===== config.mk =====
export PLATFORM = asap7
export DESIGN_NAME = result_capture
export DESIGN_NICKNAME = d
export VERILOG_FILES = /design/src/rtl/shapool_pkg.sv /design/src/rtl/cycle_timer.sv /design/src/rtl/result_capture.sv
export SDC_FILE = /design/constraint.sdc
export NUM_CORES = 1
export LEC_CHECK = 0
export ABC_AREA = 1
export BUFFER_PORTS_ARGS = -buffer_cell BUFx2_ASAP7_75t_R
export CAP_MARGIN = 20
export CORE_MARGIN = 1
export CORE_UTILIZATION = 55
export CORNER = BC
export CTS_BUF_LIST = BUFx2_ASAP7_75t_R BUFx4_ASAP7_75t_R BUFx8_ASAP7_75t_R
export DETAILED_ROUTE_END_ITERATION = 10
export PLACE_DENSITY = 0.76
export SYNTH_ARGS = -nofsm -noshare
export SYNTH_HDL_FRONTEND = slang
export SYNTH_SLANG_ARGS = --single-unit

===== constraint.sdc =====
# times in ps, capacitances in fF
create_clock -name clk -period 410 [get_ports clk]
set_input_delay 41 -clock clk [delete_from_list [all_inputs] [get_ports clk]]
set_output_delay 41 -clock clk [all_outputs]
set_load 3 [all_outputs]

===== src/rtl/shapool_pkg.sv =====
// shapool_pkg: shared FSM state encoding and result width for the shapool result path.
package shapool_pkg;

    localparam int RESULT_DATA_WIDTH = 32;

    typedef enum logic [1:0] {
        IDLE      = 2'd0,
        RUN       = 2'd1,
        FOUND     = 2'd2,
        EXHAUSTED = 2'd3
    } state_e;

endpackage


===== src/rtl/cycle_timer.sv =====
// cycle_timer: clearable, enabled 32-bit counter that saturates at all-ones,
// with a terminal-count flag raised when the count equals TERMINAL.
module cycle_timer #(
    parameter logic [31:0] TERMINAL = 32'hFFFF_FFFE
) (
    input  logic        clk,
    input  logic        reset_n,
    input  logic        clear_i,
    input  logic        en_i,
    output logic [31:0] count_o,
    output logic        tc_o
);

    logic [31:0] count_q, count_d;

    always_comb begin
        count_d = count_q;
        if (clear_i)
            count_d = '0;
        else if (en_i && count_q != '1)
            count_d = count_q + 32'd1;
    end

    always_ff @(posedge clk or negedge reset_n) begin
        if (!reset_n)
            count_q <= '0;
        else
            count_q <= count_d;
    end

    assign count_o = count_q;
    assign tc_o    = count_q == TERMINAL;

endmodule


===== src/rtl/result_capture.sv =====
// result_capture: job FSM that captures the first shapool winner/nonce, tracks the nonce
// budget and drives host handshake and status LED. Define STATUS_BLINK_EN for a blinking LED in RUN.
module result_capture
    import shapool_pkg::*;
#(
    parameter int          POOL_SIZE_LOG2 = 1,
    parameter int          NONCE_WIDTH    = 31,
    parameter logic [31:0] TIMEOUT_CYCLES = 32'hFFFF_FFFF,
    parameter int          BLINK_LOG2     = 22
) (
    input  logic                         clk,
    input  logic                         reset_n,
    input  logic                         job_start_in,
    input  logic                         success_in,
    input  logic [NONCE_WIDTH-1:0]       nonce_in,
    input  logic [POOL_SIZE_LOG2-1:0]    winner_in,
    input  logic                         ack_in,
    output logic [RESULT_DATA_WIDTH-1:0] result_out,
    output logic                         result_valid_out,
    output logic                         ready_oe_out,
    output logic                         pool_halt_out,
    output logic                         timeout_out,
    output logic                         status_led_n_out
);

    state_e                       state_q, state_d;
    logic [RESULT_DATA_WIDTH-1:0] result_q, result_d;
    logic                         valid_q, valid_d;
    logic                         ready_q;
    logic                         timeout_q, timeout_d;
    logic [31:0]                  count;
    logic                         timer_tc;

    always_comb begin
        state_d   = state_q;
        result_d  = result_q;
        valid_d   = valid_q;
        timeout_d = timeout_q;
        if (job_start_in) begin
            state_d   = RUN;
            result_d  = '0;
            valid_d   = 1'b0;
            timeout_d = 1'b0;
        end else begin
            case (state_q)
                RUN: begin
                    // success outranks a simultaneous budget expiry
                    if (success_in) begin
                        state_d  = FOUND;
                        result_d = {winner_in, nonce_in};
                        valid_d  = 1'b1;
                    end else if (timer_tc) begin
                        state_d   = EXHAUSTED;
                        timeout_d = 1'b1;
                    end
                end
                FOUND, EXHAUSTED: begin
                    if (ack_in) begin
                        state_d   = IDLE;
                        result_d  = '0;
                        valid_d   = 1'b0;
                        timeout_d = 1'b0;
                    end
                end
                default: ;
            endcase
        end
    end

    always_ff @(posedge clk or negedge reset_n) begin
        if (!reset_n) begin
            state_q   <= IDLE;
            result_q  <= '0;
            valid_q   <= 1'b0;
            ready_q   <= 1'b0;
            timeout_q <= 1'b0;
        end else begin
            state_q   <= state_d;
            result_q  <= result_d;
            valid_q   <= valid_d;
            ready_q   <= state_d == FOUND;
            timeout_q <= timeout_d;
        end
    end

    // counting stops on the edge that leaves RUN, so it never wraps
    cycle_timer #(
        .TERMINAL(TIMEOUT_CYCLES - 32'd1)
    ) u_timer (
        .clk     (clk),
        .reset_n (reset_n),
        .clear_i (job_start_in),
        .en_i    (state_q == RUN && state_d == RUN),
        .count_o (count),
        .tc_o    (timer_tc)
    );

    assign result_out       = result_q;
    assign result_valid_out = valid_q;
    assign ready_oe_out     = ready_q;
    assign timeout_out      = timeout_q;
    assign pool_halt_out    = state_q != RUN;

`ifdef STATUS_BLINK_EN
    logic [BLINK_LOG2-1:0] blink_q, blink_d;
    logic                  blink_led_q, blink_led_d;

    always_comb begin
        blink_d     = '0;
        blink_led_d = 1'b1;
        if (state_q == RUN) begin
            blink_d     = blink_q + 1'b1;
            blink_led_d = &blink_q ? ~blink_led_q : blink_led_q;
        end
    end

    always_ff @(posedge clk or negedge reset_n) begin
        if (!reset_n) begin
            blink_q     <= '0;
            blink_led_q <= 1'b1;
        end else begin
            blink_q     <= blink_d;
            blink_led_q <= blink_led_d;
        end
    end

    assign status_led_n_out = state_q == FOUND ? 1'b0 : state_q == RUN ? blink_led_q : 1'b1;
`else
    logic unused_blink;
    assign unused_blink     = ^BLINK_LOG2;
    assign status_led_n_out = state_q != FOUND;
`endif

    logic unused_count;
    assign unused_count = ^count;

endmodule


==> flow_summary.yaml, run 1 <==
die:
  die_w_um: 12.7
  die_h_um: 12.7
  design.core.area_sq_um: 112
  num_rows: 39
  initial_core_util_pct: 56.4
  die_area_sq_um: 162
  io_pins: 74
yosys:
  yosys_register_bits: 69
  synth_cells: 456
  async_flop_share_pct: 100
  synthTopCellsByArea: "DFFASRHQNx1 41%, NAND2x1 10%, NAND2x2 7.2%"
  synth_warnings: 1
  synth_top_cell_by_area: "DFFASRHQNx1"
  ys.flop_type: "DFFASRHQNx1"
  synth.avg_cell_area_sq_um: 0.139
  netlist.area_leader.share_pct: 41.4
  ys_seq_area_share_pct: 41.4
  synth_cell_types: 25
  syn_area_sq_um: 63.2
power_and_ir_drop:
  ir_drop_uv: 3470
  pwr-share-seq_pct: 41.3
  netSwitchingPower_uw: 177
  pwr-share-comb_pct: 25.7
  p_sw_share_pct: 37.9
  p_int_uw: 289
  power_uw: 466
  p_leak_uw: 0.0334
  pwr-share-clk_pct: 33.0
  pwr_density_cell_nw_per_um2: 6290
routing:
  wl_m3_um: 531
  routedLengthm2_um: 438
  vias: 4166
  post-route-drc-count: 0
  initialDrtViolationCount: 79
  routed.top_layer: "M5"
  avgRoutedWirePerCell_um: 1.63
  viasPerCell: 6.14
  wirelength_um: 1110
  final_antenna_net_count: 0
  firstDrtPassIters: 3
  route.m4.wl_um: 96
clock_network:
  ctsResizeCount: 0
  htree_num_levels: 3
  ctsRootBufferMaster: "BUFx4"
  clkSinkCount: 69
  cts_hold_buf: 0
  numCtsBuffers: 9
  postCtsSetupBuffers: 0
  clk_latency_ps: 47
  clk_pin_slew_worst_paths_ps: 17
  clk_path_buf_depth: 2
  cts_tree: "built"
grt:
  grt_max_degree: 70
  grt_use_total_pct: 8.60
  grt_pass1_vias: 3881
  grt_pass1_wl_um: 1830
  overflow: 0
sta:
  drv_slew: 0
  period_needed_ps: 314
  fmax_ghz: 3.18
  worst_pin_slew_ps: 232
  slew_headroom_pct: 27.5
  grt_setup_unrepaired: "false"
  finalSetupViolCount: 0
  hold_viol: 0
  fin_ws_ps: 95.9
  finClkSkew_ps: 3.56
  whs_ps: 4.60
  period_share_pct: 76.6
  fin_tns_setup_ps: 0
cells_and_area:
  area_growth_pct: 17.3
  drive_gt1_share_pct: 27.2
  nets: 633
  fill_cells: 599
  diodes: 0
placement:
  port_buffers: 73
  dp_slack_ps: 101
  place.gp.congestion: 0.551
  hpwlAfterDp_um: 816
setup_path:
  path_max_fanout: 17
  worstSetupEndpointType: "register"
  cp.required_ps: 443
  crit_type: "reg2reg"
  arrival_ps: 347
  start_kind: "register"
flow_run:
  maxCapViolations: 0
worst_hold_path:
  hold_path_class: "in2reg"
outcome:
  status: "finished, final reports clean"
==> cells in the mapped netlist (3+ instances only) <==
library cell and instances:
INVx1 81, NAND2x1 74, DFFASRHQNx1 69, NOR2x1 48, AO22x1 32, NAND2x2 31, AOI21x1 16, BUFx2 13
NAND3x1 13, AND3x1 12, XOR2x2 11, AND2x2 10, OAI21x1 10, AO21x1 7, NOR2x2 7, OA21x2 5
BUFx6f 3, NOR3x1 3, OA211x2 3
==> flip-flops by register name (all words and copies together) (netlist names) <==
register / cells
result_out: 32
ready_oe_out: 1
timeout_out: 1
result_valid_out: 1
u_timer.count_o: 32
state_q: 2
==> worst max-delay path, stage by stage (launching register included) <==
cell	delay, ps
DFFASRHQNx1	60
NOR2x2	18
NAND2x2	18
NOR2x2	16
NAND3x2	19
OA21x2	42
INVx1	13
OAI21x1	43
BUFx6f	37
NAND2x2	12
NAND2x2	8
==> cell type report <==
type,count,area [sq um],area share (%)
Multi-Input combinational cell,286,31.8,42.9
Sequential cell,69,26.2,35.3
Timing Repair Buffer,78,5.82,7.85
Inverter,83,3.66,4.94
Tie cell,69,3.02,4.07
Tap cell,78,2.27,3.07
Clock buffer,11,1.06,1.44
Clock inverter,4,0.306,0.413
==> power by group through the flow <==
stage	Clock, uW	Sequential (uW)	Combinational (uW)
2_1_floorplan	0	196	85.4
3_3_place_gp	0	197	119
3_5_place_dp	0	197	120
4_1_cts	156	192	120
5_1_grt	164	193	126
6_report	154	192	120
==> layout by cell type, fill, tap and decap left out, types with 4 or more instances in the layout <==
cell type / n
BUFx2: 75
NAND2x2: 31
AOI21x1: 16
NOR2x1: 48
NAND2x1: 74
DFFASRHQNx1: 69
AO22x1: 32
BUFx4: 9
AO21x1: 7
NOR2x2: 7
XOR2x2: 11
OAI21x1: 10
TIEHIx1: 69
AND3x1: 12
NAND3x1: 13
OA21x2: 5
INVx1: 81
AND2x2: 10
BUFx3: 4
==> worst paths after layout <==
check	cells past startpoint	endpoint	startpoint	slack [ps]
min in group asynchronous	1	u_timer.count_o[14]	reset_n	39
setup reg to reg	10	u_timer.count_o[14]	u_timer.count_o[1]	96
max in group asynchronous	1	result_out[14]	reset_n	326
hold / removal	2	result_out[2]	nonce_in[2]	5
hold reg to reg	1	timeout_out	timeout_out	39
setup / recovery	10	u_timer.count_o[14]	u_timer.count_o[1]	96
==> cell families (layout without fill, tap and decap cells) <==
family / count (synthesis) / in the layout / synth area share [%]
buf+inv: 100 / 176 / 8.17
xor+xnor: 11 / 11 / 2.79
compound gates: 74 / 74 / 14.0
other cells: 1 / 69 / 0.0692
simple gates: 201 / 201 / 33.6
flops: 69 / 69 / 41.4
==> layer usage <==
layer	vias to the layer above	track usage, %
M1	1623	-
M2	2266	20.2
M3	229	16.9
M4	48	1.98
M5	0	3.33
M6	0	0
M7	-	0
==> metrics by stage <==
step	std cells	utilization (%)	area, sq um
after floorplan	524	-	66.1
after global placement	663	64.9	72.7
after detailed placement	663	64.9	72.7
after CTS	678	66.2	74.1
after global routing	678	66.2	74.1
final	678	66.2	74.1
(Power assumes the default switching activity.)
==> run 2, diff against run 1 <==
Settings changed: ABC_AREA 1 to 0, PLACE_DENSITY 0.76 to 0.77.
Clock period 410 ps to 290 ps, I/O delays scaled along.
==> flow_summary.yaml, run 2 <==
cells_and_area:
  mostFrequentLayoutCells: "141 x BUFx2, 69 x DFFASRHQNx1, 69 x TIEHIx1"
  area_growth_pct: 31.9
  final_common_cell: "BUFx2"
  final-seq-area_sq_um: 26.2
  nets: 570
  diodes: 0
  drive_gt1_share_pct: 37.0
  fill_cells: 420
  multi_input_area_sq_um: 20.1
die:
  num_rows: 35
  initial_core_util_pct: 56.1
  die_h_um: 11.6
  design.core.area_sq_um: 90.3
  die_area_sq_um: 135
  die_w_um: 11.6
  io_pins: 74
sta:
  drv_slew: 0
  finalSetupViolCount: 0
  slew_headroom_pct: 60.2
  whs_ps: 0.429
  hold_viol: 0
  finClkSkew_ps: 4.47
  grt_setup_unrepaired: "false"
  worst_pin_slew_ps: 128
  period_needed_ps: 279
  fmax_ghz: 3.59
  period_share_pct: 96.2
  fin_tns_setup_ps: 0
yosys:
  synth_cell_types: 30
  synth_top_cell_by_area: "DFFASRHQNx1"
  yosysMostFrequentCell: "DFFASRHQNx1"
  netlist.area_leader.share_pct: 51.6
  synth_cells: 324
  syn_area_sq_um: 50.7
  synthTopCellsByArea: "DFFASRHQNx1 52%, AO22x1 8.3%, INVx1 5.3%"
  ys.flop_type: "DFFASRHQNx1"
  synth_warnings: 1
  synthTopCellsByCount: "69 x DFFASRHQNx1, 62 x INVx1, 32 x AO22x1, 15 x AND3x1, 13 x BUFx2"
  synth.avg_cell_area_sq_um: 0.157
  ys_seq_area_share_pct: 51.6
  async_flop_share_pct: 100
  yosys_register_bits: 69
power_and_ir_drop:
  pwr-share-comb_pct: 22.3
  p_leak_uw: 0.0286
  p_int_uw: 343
  pwr_density_cell_nw_per_um2: 8640
  pwr-share-seq_pct: 40.8
  pwr-share-clk_pct: 36.9
  ir_drop_uv: 3140
  p_sw_share_pct: 40.6
  netSwitchingPower_uw: 234
clock_network:
  clkSinkCount: 69
  htree_num_levels: 3
  ctsResizeCount: 0
  clk_pin_slew_worst_paths_ps: 31
  ctsRootBufferMaster: "BUFx2"
  clk_latency_ps: 48
  numCtsBuffers: 9
  clk_path_buf_depth: 2
  postCtsSetupBuffers: 0
  cts_tree: "built"
  cts_hold_buf: 37
setup_path:
  crit_type: "reg2reg"
  start_kind: "register"
  worstSetupEndpointType: "register"
  path_max_fanout: 15
  cp.required_ps: 325
  arrival_ps: 314
routing:
  avgRoutedWirePerCell_um: 1.72
  firstDrtPassIters: 4
  final_antenna_net_count: 0
  initialDrtViolationCount: 94
  viasPerCell: 6.48
  post-route-drc-count: 0
  wirelength_um: 1050
  vias: 3937
worst_hold_path:
  hold_path_class: "in2async"
grt:
  grt_max_degree: 36
  grt_util_m4_pct: 2.07
  grt_pass1_vias: 3474
  overflow: 0
  grt_pass1_wl_um: 1660
  grt_use_total_pct: 9.37
  grt_use_m3_pct: 18.1
  grt_use_m2_pct: 23.1
  busiest_layer: "M2"
placement:
  hpwlAfterDp_um: 686
  place.gp.congestion: 0.567
  port_buffers: 73
flow_run:
  maxCapViolations: 0
outcome:
  status: "finished, final reports clean"
## run 2: worst paths after layout
kind | from | end | slack [ps] | depth (start not counted)
max | u_timer.count_o[16] | u_timer.count_o[11] | 11 | 7
min | reset_n | result_out[25] | 0.4 | 2
max reg2reg | u_timer.count_o[16] | u_timer.count_o[11] | 11 | 7
min reg2reg | u_timer.count_o[21] | u_timer.count_o[21] | 44 | 1
max in group asynchronous | reset_n | u_timer.count_o[26] | 209 | 3
min in group clk | nonce_in[10] | result_out[10] | 2 | 3
## run 2: power by group through the flow
stage | Sequential (uW) | Clock, uW | Combinational (uW)
2_1_floorplan | 242 | 0 | 73.8
3_3_place_gp | 243 | 0 | 109
3_5_place_dp | 243 | 0 | 109
4_1_cts | 236 | 214 | 121
5_1_grt | 236 | 226 | 135
6_report | 236 | 213 | 129
## run 2: routing by layer
layer  routed length (um)  vias up  part of all wire, %
M1                      -     1482                    -
M2                    373     2130                   36
M3                    509      287                   49
M4                    129       38                   12
M5                     33        0                  3.2
M6                      0        0                    0
M7                      0        -                    0
## run 2: stage by stage
stage	cell area [sq um]	power (uW)	setup slack, ps	cells	util, %
floorplan	53.7	316	19.2	392	-
global placement	61.0	351	24.7	533	67.5
detailed placement	61.0	352	20.5	533	67.5
CTS	65.3	571	13.6	586	72.3
global route	66.9	598	4.21	608	74.0
finish	66.9	577	11.1	608	74.0
## run 2: kinds of logic after synthesis
kind of cell,share of synthesized area (%)
AO/OA/AOI/OAI,22.8
AND/OR/NAND/NOR,16.9
buffers and inverters,8.60
flip-flops,51.6
other,0.0863
## run 2: critical path, cell delays in order (launching register included)
cell,delay (ps)
DFFASRHQNx1,51
OR4x1,34
OR5x1,46
OR5x1,33
OA211x2,31
BUFx3,25
NAND2x1,18
OA211x2,24
## run 2: area by class of cell
class                   count  share of cell area, %
flip-flops and latches     69                   39.1
repair buffers            149                   16.8
clock inverters             7                   1.35
well taps                  70                   3.05
multi-input cells         173                   30.1
tie cells                  69                   4.51
inverters                  62                   4.06
clock buffers               9                  0.981
==> run 3, diff against run 2 <==
Settings changed: HOLD_SLACK_MARGIN set to 10.0.
==> flow_summary.yaml, run 3 (synthesis results as in run 2) <==
routing:
  vias: 4072
  initialDrtViolationCount: 93
  post-route-drc-count: 0
  route.m4.wl_um: 151
  firstDrtPassIters: 4
  wl_m3_um: 561
  wirelength_um: 1120
  routedLengthm2_um: 374
  avgRoutedWirePerCell_um: 1.80
  viasPerCell: 6.53
  final_antenna_net_count: 0
placement:
  dp_slack_ps: 20.5
  hpwlAfterDp_um: 686
  port_buffers: 73
  place.gp.congestion: 0.567
cells_and_area:
  final_common_cell: "BUFx2"
  mostFrequentLayoutCells: "157 x BUFx2, 69 x DFFASRHQNx1, 69 x TIEHIx1"
  drive_gt1_share_pct: 38.8
  diodes: 0
  nets: 586
  area_growth_pct: 34.2
worst_hold_path:
  hold_path_class: "in2reg"
  hold_path.startpoint: "success_in"
sta:
  finClkSkew_ps: 4.95
  fmax_ghz: 3.58
  drv_slew: 0
  finalSetupViolCount: 0
  slew_headroom_pct: 66.0
  period_needed_ps: 279
  worst_pin_slew_ps: 109
  grt_setup_unrepaired: "false"
  fin_tns_setup_ps: 0
  hold_viol: 0
  fin_ws_ps: 11.0
  period_share_pct: 96.2
setup_path:
  cp-endpoint: "u_timer.count_o[20]"
  reg2regPathDepth: 7
  crit_type: "reg2reg"
  start_kind: "register"
  crit_start: "u_timer.count_o[16]"
  ff2ff_setup_slack_ps: 11
  path_cells: "OR4x1 -> OR5x1 -> OR5x1 -> OA211x2 -> BUFx6f -> NAND3x1 -> AND3x2"
  path_depth: 7
  path_max_fanout: 25
  max_stage_delay_ps: 51
  reg2reg_to: "u_timer.count_o[20]"
  cp.required_ps: 325
  path_buf_inv: 1
  crit_top_cell: "OR5x1"
  worstSetupEndpointType: "register"
  arrival_ps: 314
  r2r-start: "u_timer.count_o[16]"
  critical_path.top_delay_family: "simple AND/OR/NAND/NOR gates"
  slowest_stage: "DFFASRHQNx1"
clock_network:
  numCtsBuffers: 9
  clkSinkCount: 69
  clk_path_buf_depth: 2
  clk_latency_ps: 48
  cts_tree: "built"
  postCtsSetupBuffers: 0
  clk_pin_slew_worst_paths_ps: 30
  htree_num_levels: 3
  ctsRootBufferMaster: "BUFx2"
power_and_ir_drop:
  pwr-share-comb_pct: 23.1
  pwr-share-seq_pct: 40.3
  pwr-share-clk_pct: 36.6
  netSwitchingPower_uw: 239
  ir_drop_uv: 3010
  p_leak_uw: 0.0293
  pwr_density_cell_nw_per_um2: 8610
  p_int_uw: 347
  p_sw_share_pct: 40.7
die:
  io_pins: 74
  die_h_um: 11.6
  die_w_um: 11.6
  num_rows: 35
  design.core.area_sq_um: 90.3
  initial_core_util_pct: 56.1
  die_area_sq_um: 135
grt:
  grt_use_total_pct: 10.1
  overflow: 0
  grt_pass1_vias: 3733
  grt_max_degree: 36
  grt_pass1_wl_um: 1800
flow_run:
  maxCapViolations: 0
outcome:
  status: "finished, final reports clean"
-- run 3: changes by cell type in the layout (fill, tap and decap cells not counted) --
cell / delta
BUFx2: +16
-- run 3: area by class of cell --
class / count / area (sq um)
multi-input combinational: 173 / 20.1
clock inverter: 7 / 0.904
inverter: 62 / 2.71
fill: 389 / 22.3
sequential: 69 / 26.2
clock buffer: 9 / 0.656
tap: 70 / 2.04
tie: 69 / 3.02
timing repair buffer: 165 / 12.4
-- run 3: power by group through the flow --
stage | clock, uW | combinational (uW) | sequential, uW
after floorplan | 0 | 73.8 | 242
after global placement | 0 | 109 | 243
after detailed placement | 0 | 109 | 243
after CTS | 214 | 131 | 236
after global routing | 227 | 142 | 237
final | 215 | 135 | 236
-- run 3: timing repair --
| item | 4_1_cts | 5_1_grt |
|---|---|---|
| hold buffers | 70 | 5 |
| hold endpoints to repair | 77 | 5 |
| gates resized for setup | 0 | 0 |
-- run 3: layer usage --
layer	global-route usage [%]	share of wire, %
M7	0	0
M4	2.31	13
M2	24.7	33
M6	0	0
M3	20.1	50
M5	2.85	3.1
-- run 3: worst min-delay path: cells and delay by family --
family          cells  cell delay, ps
buf+inv             1              13
compound gates      1               6
simple gates        2              26
-- run 3: metrics by stage --
stage | cell area, sq um | hold WS [ps] | util (%) | power [uW] | instances
final | 68.0 | 12.9 | 75.3 | 586 | 624
after global routing | 68.0 | 10.4 | 75.3 | 605 | 624
after CTS | 67.7 | 11.1 | 74.9 | 581 | 619
after detailed placement | 61.0 | 42.8 | 67.5 | 352 | 533
after global placement | 61.0 | 42.4 | 67.5 | 351 | 533
after floorplan | 53.7 | 12.1 | - | 316 | 392
-- run 3: worst min-delay path by stage --
| stage | to | depth (start not counted) | slack [ps] |
|---|---|---|---|
| floorplan | ready_oe_out | 0 | 12 |
| global placement | result_out[25] | 2 | 42 |
| detailed placement | result_out[2] | 2 | 43 |
| CTS | result_out[2] | 4 | 11 |
| global route | result_out[8] | 4 | 10 |
| finish | state_q[1] | 4 | 13 |
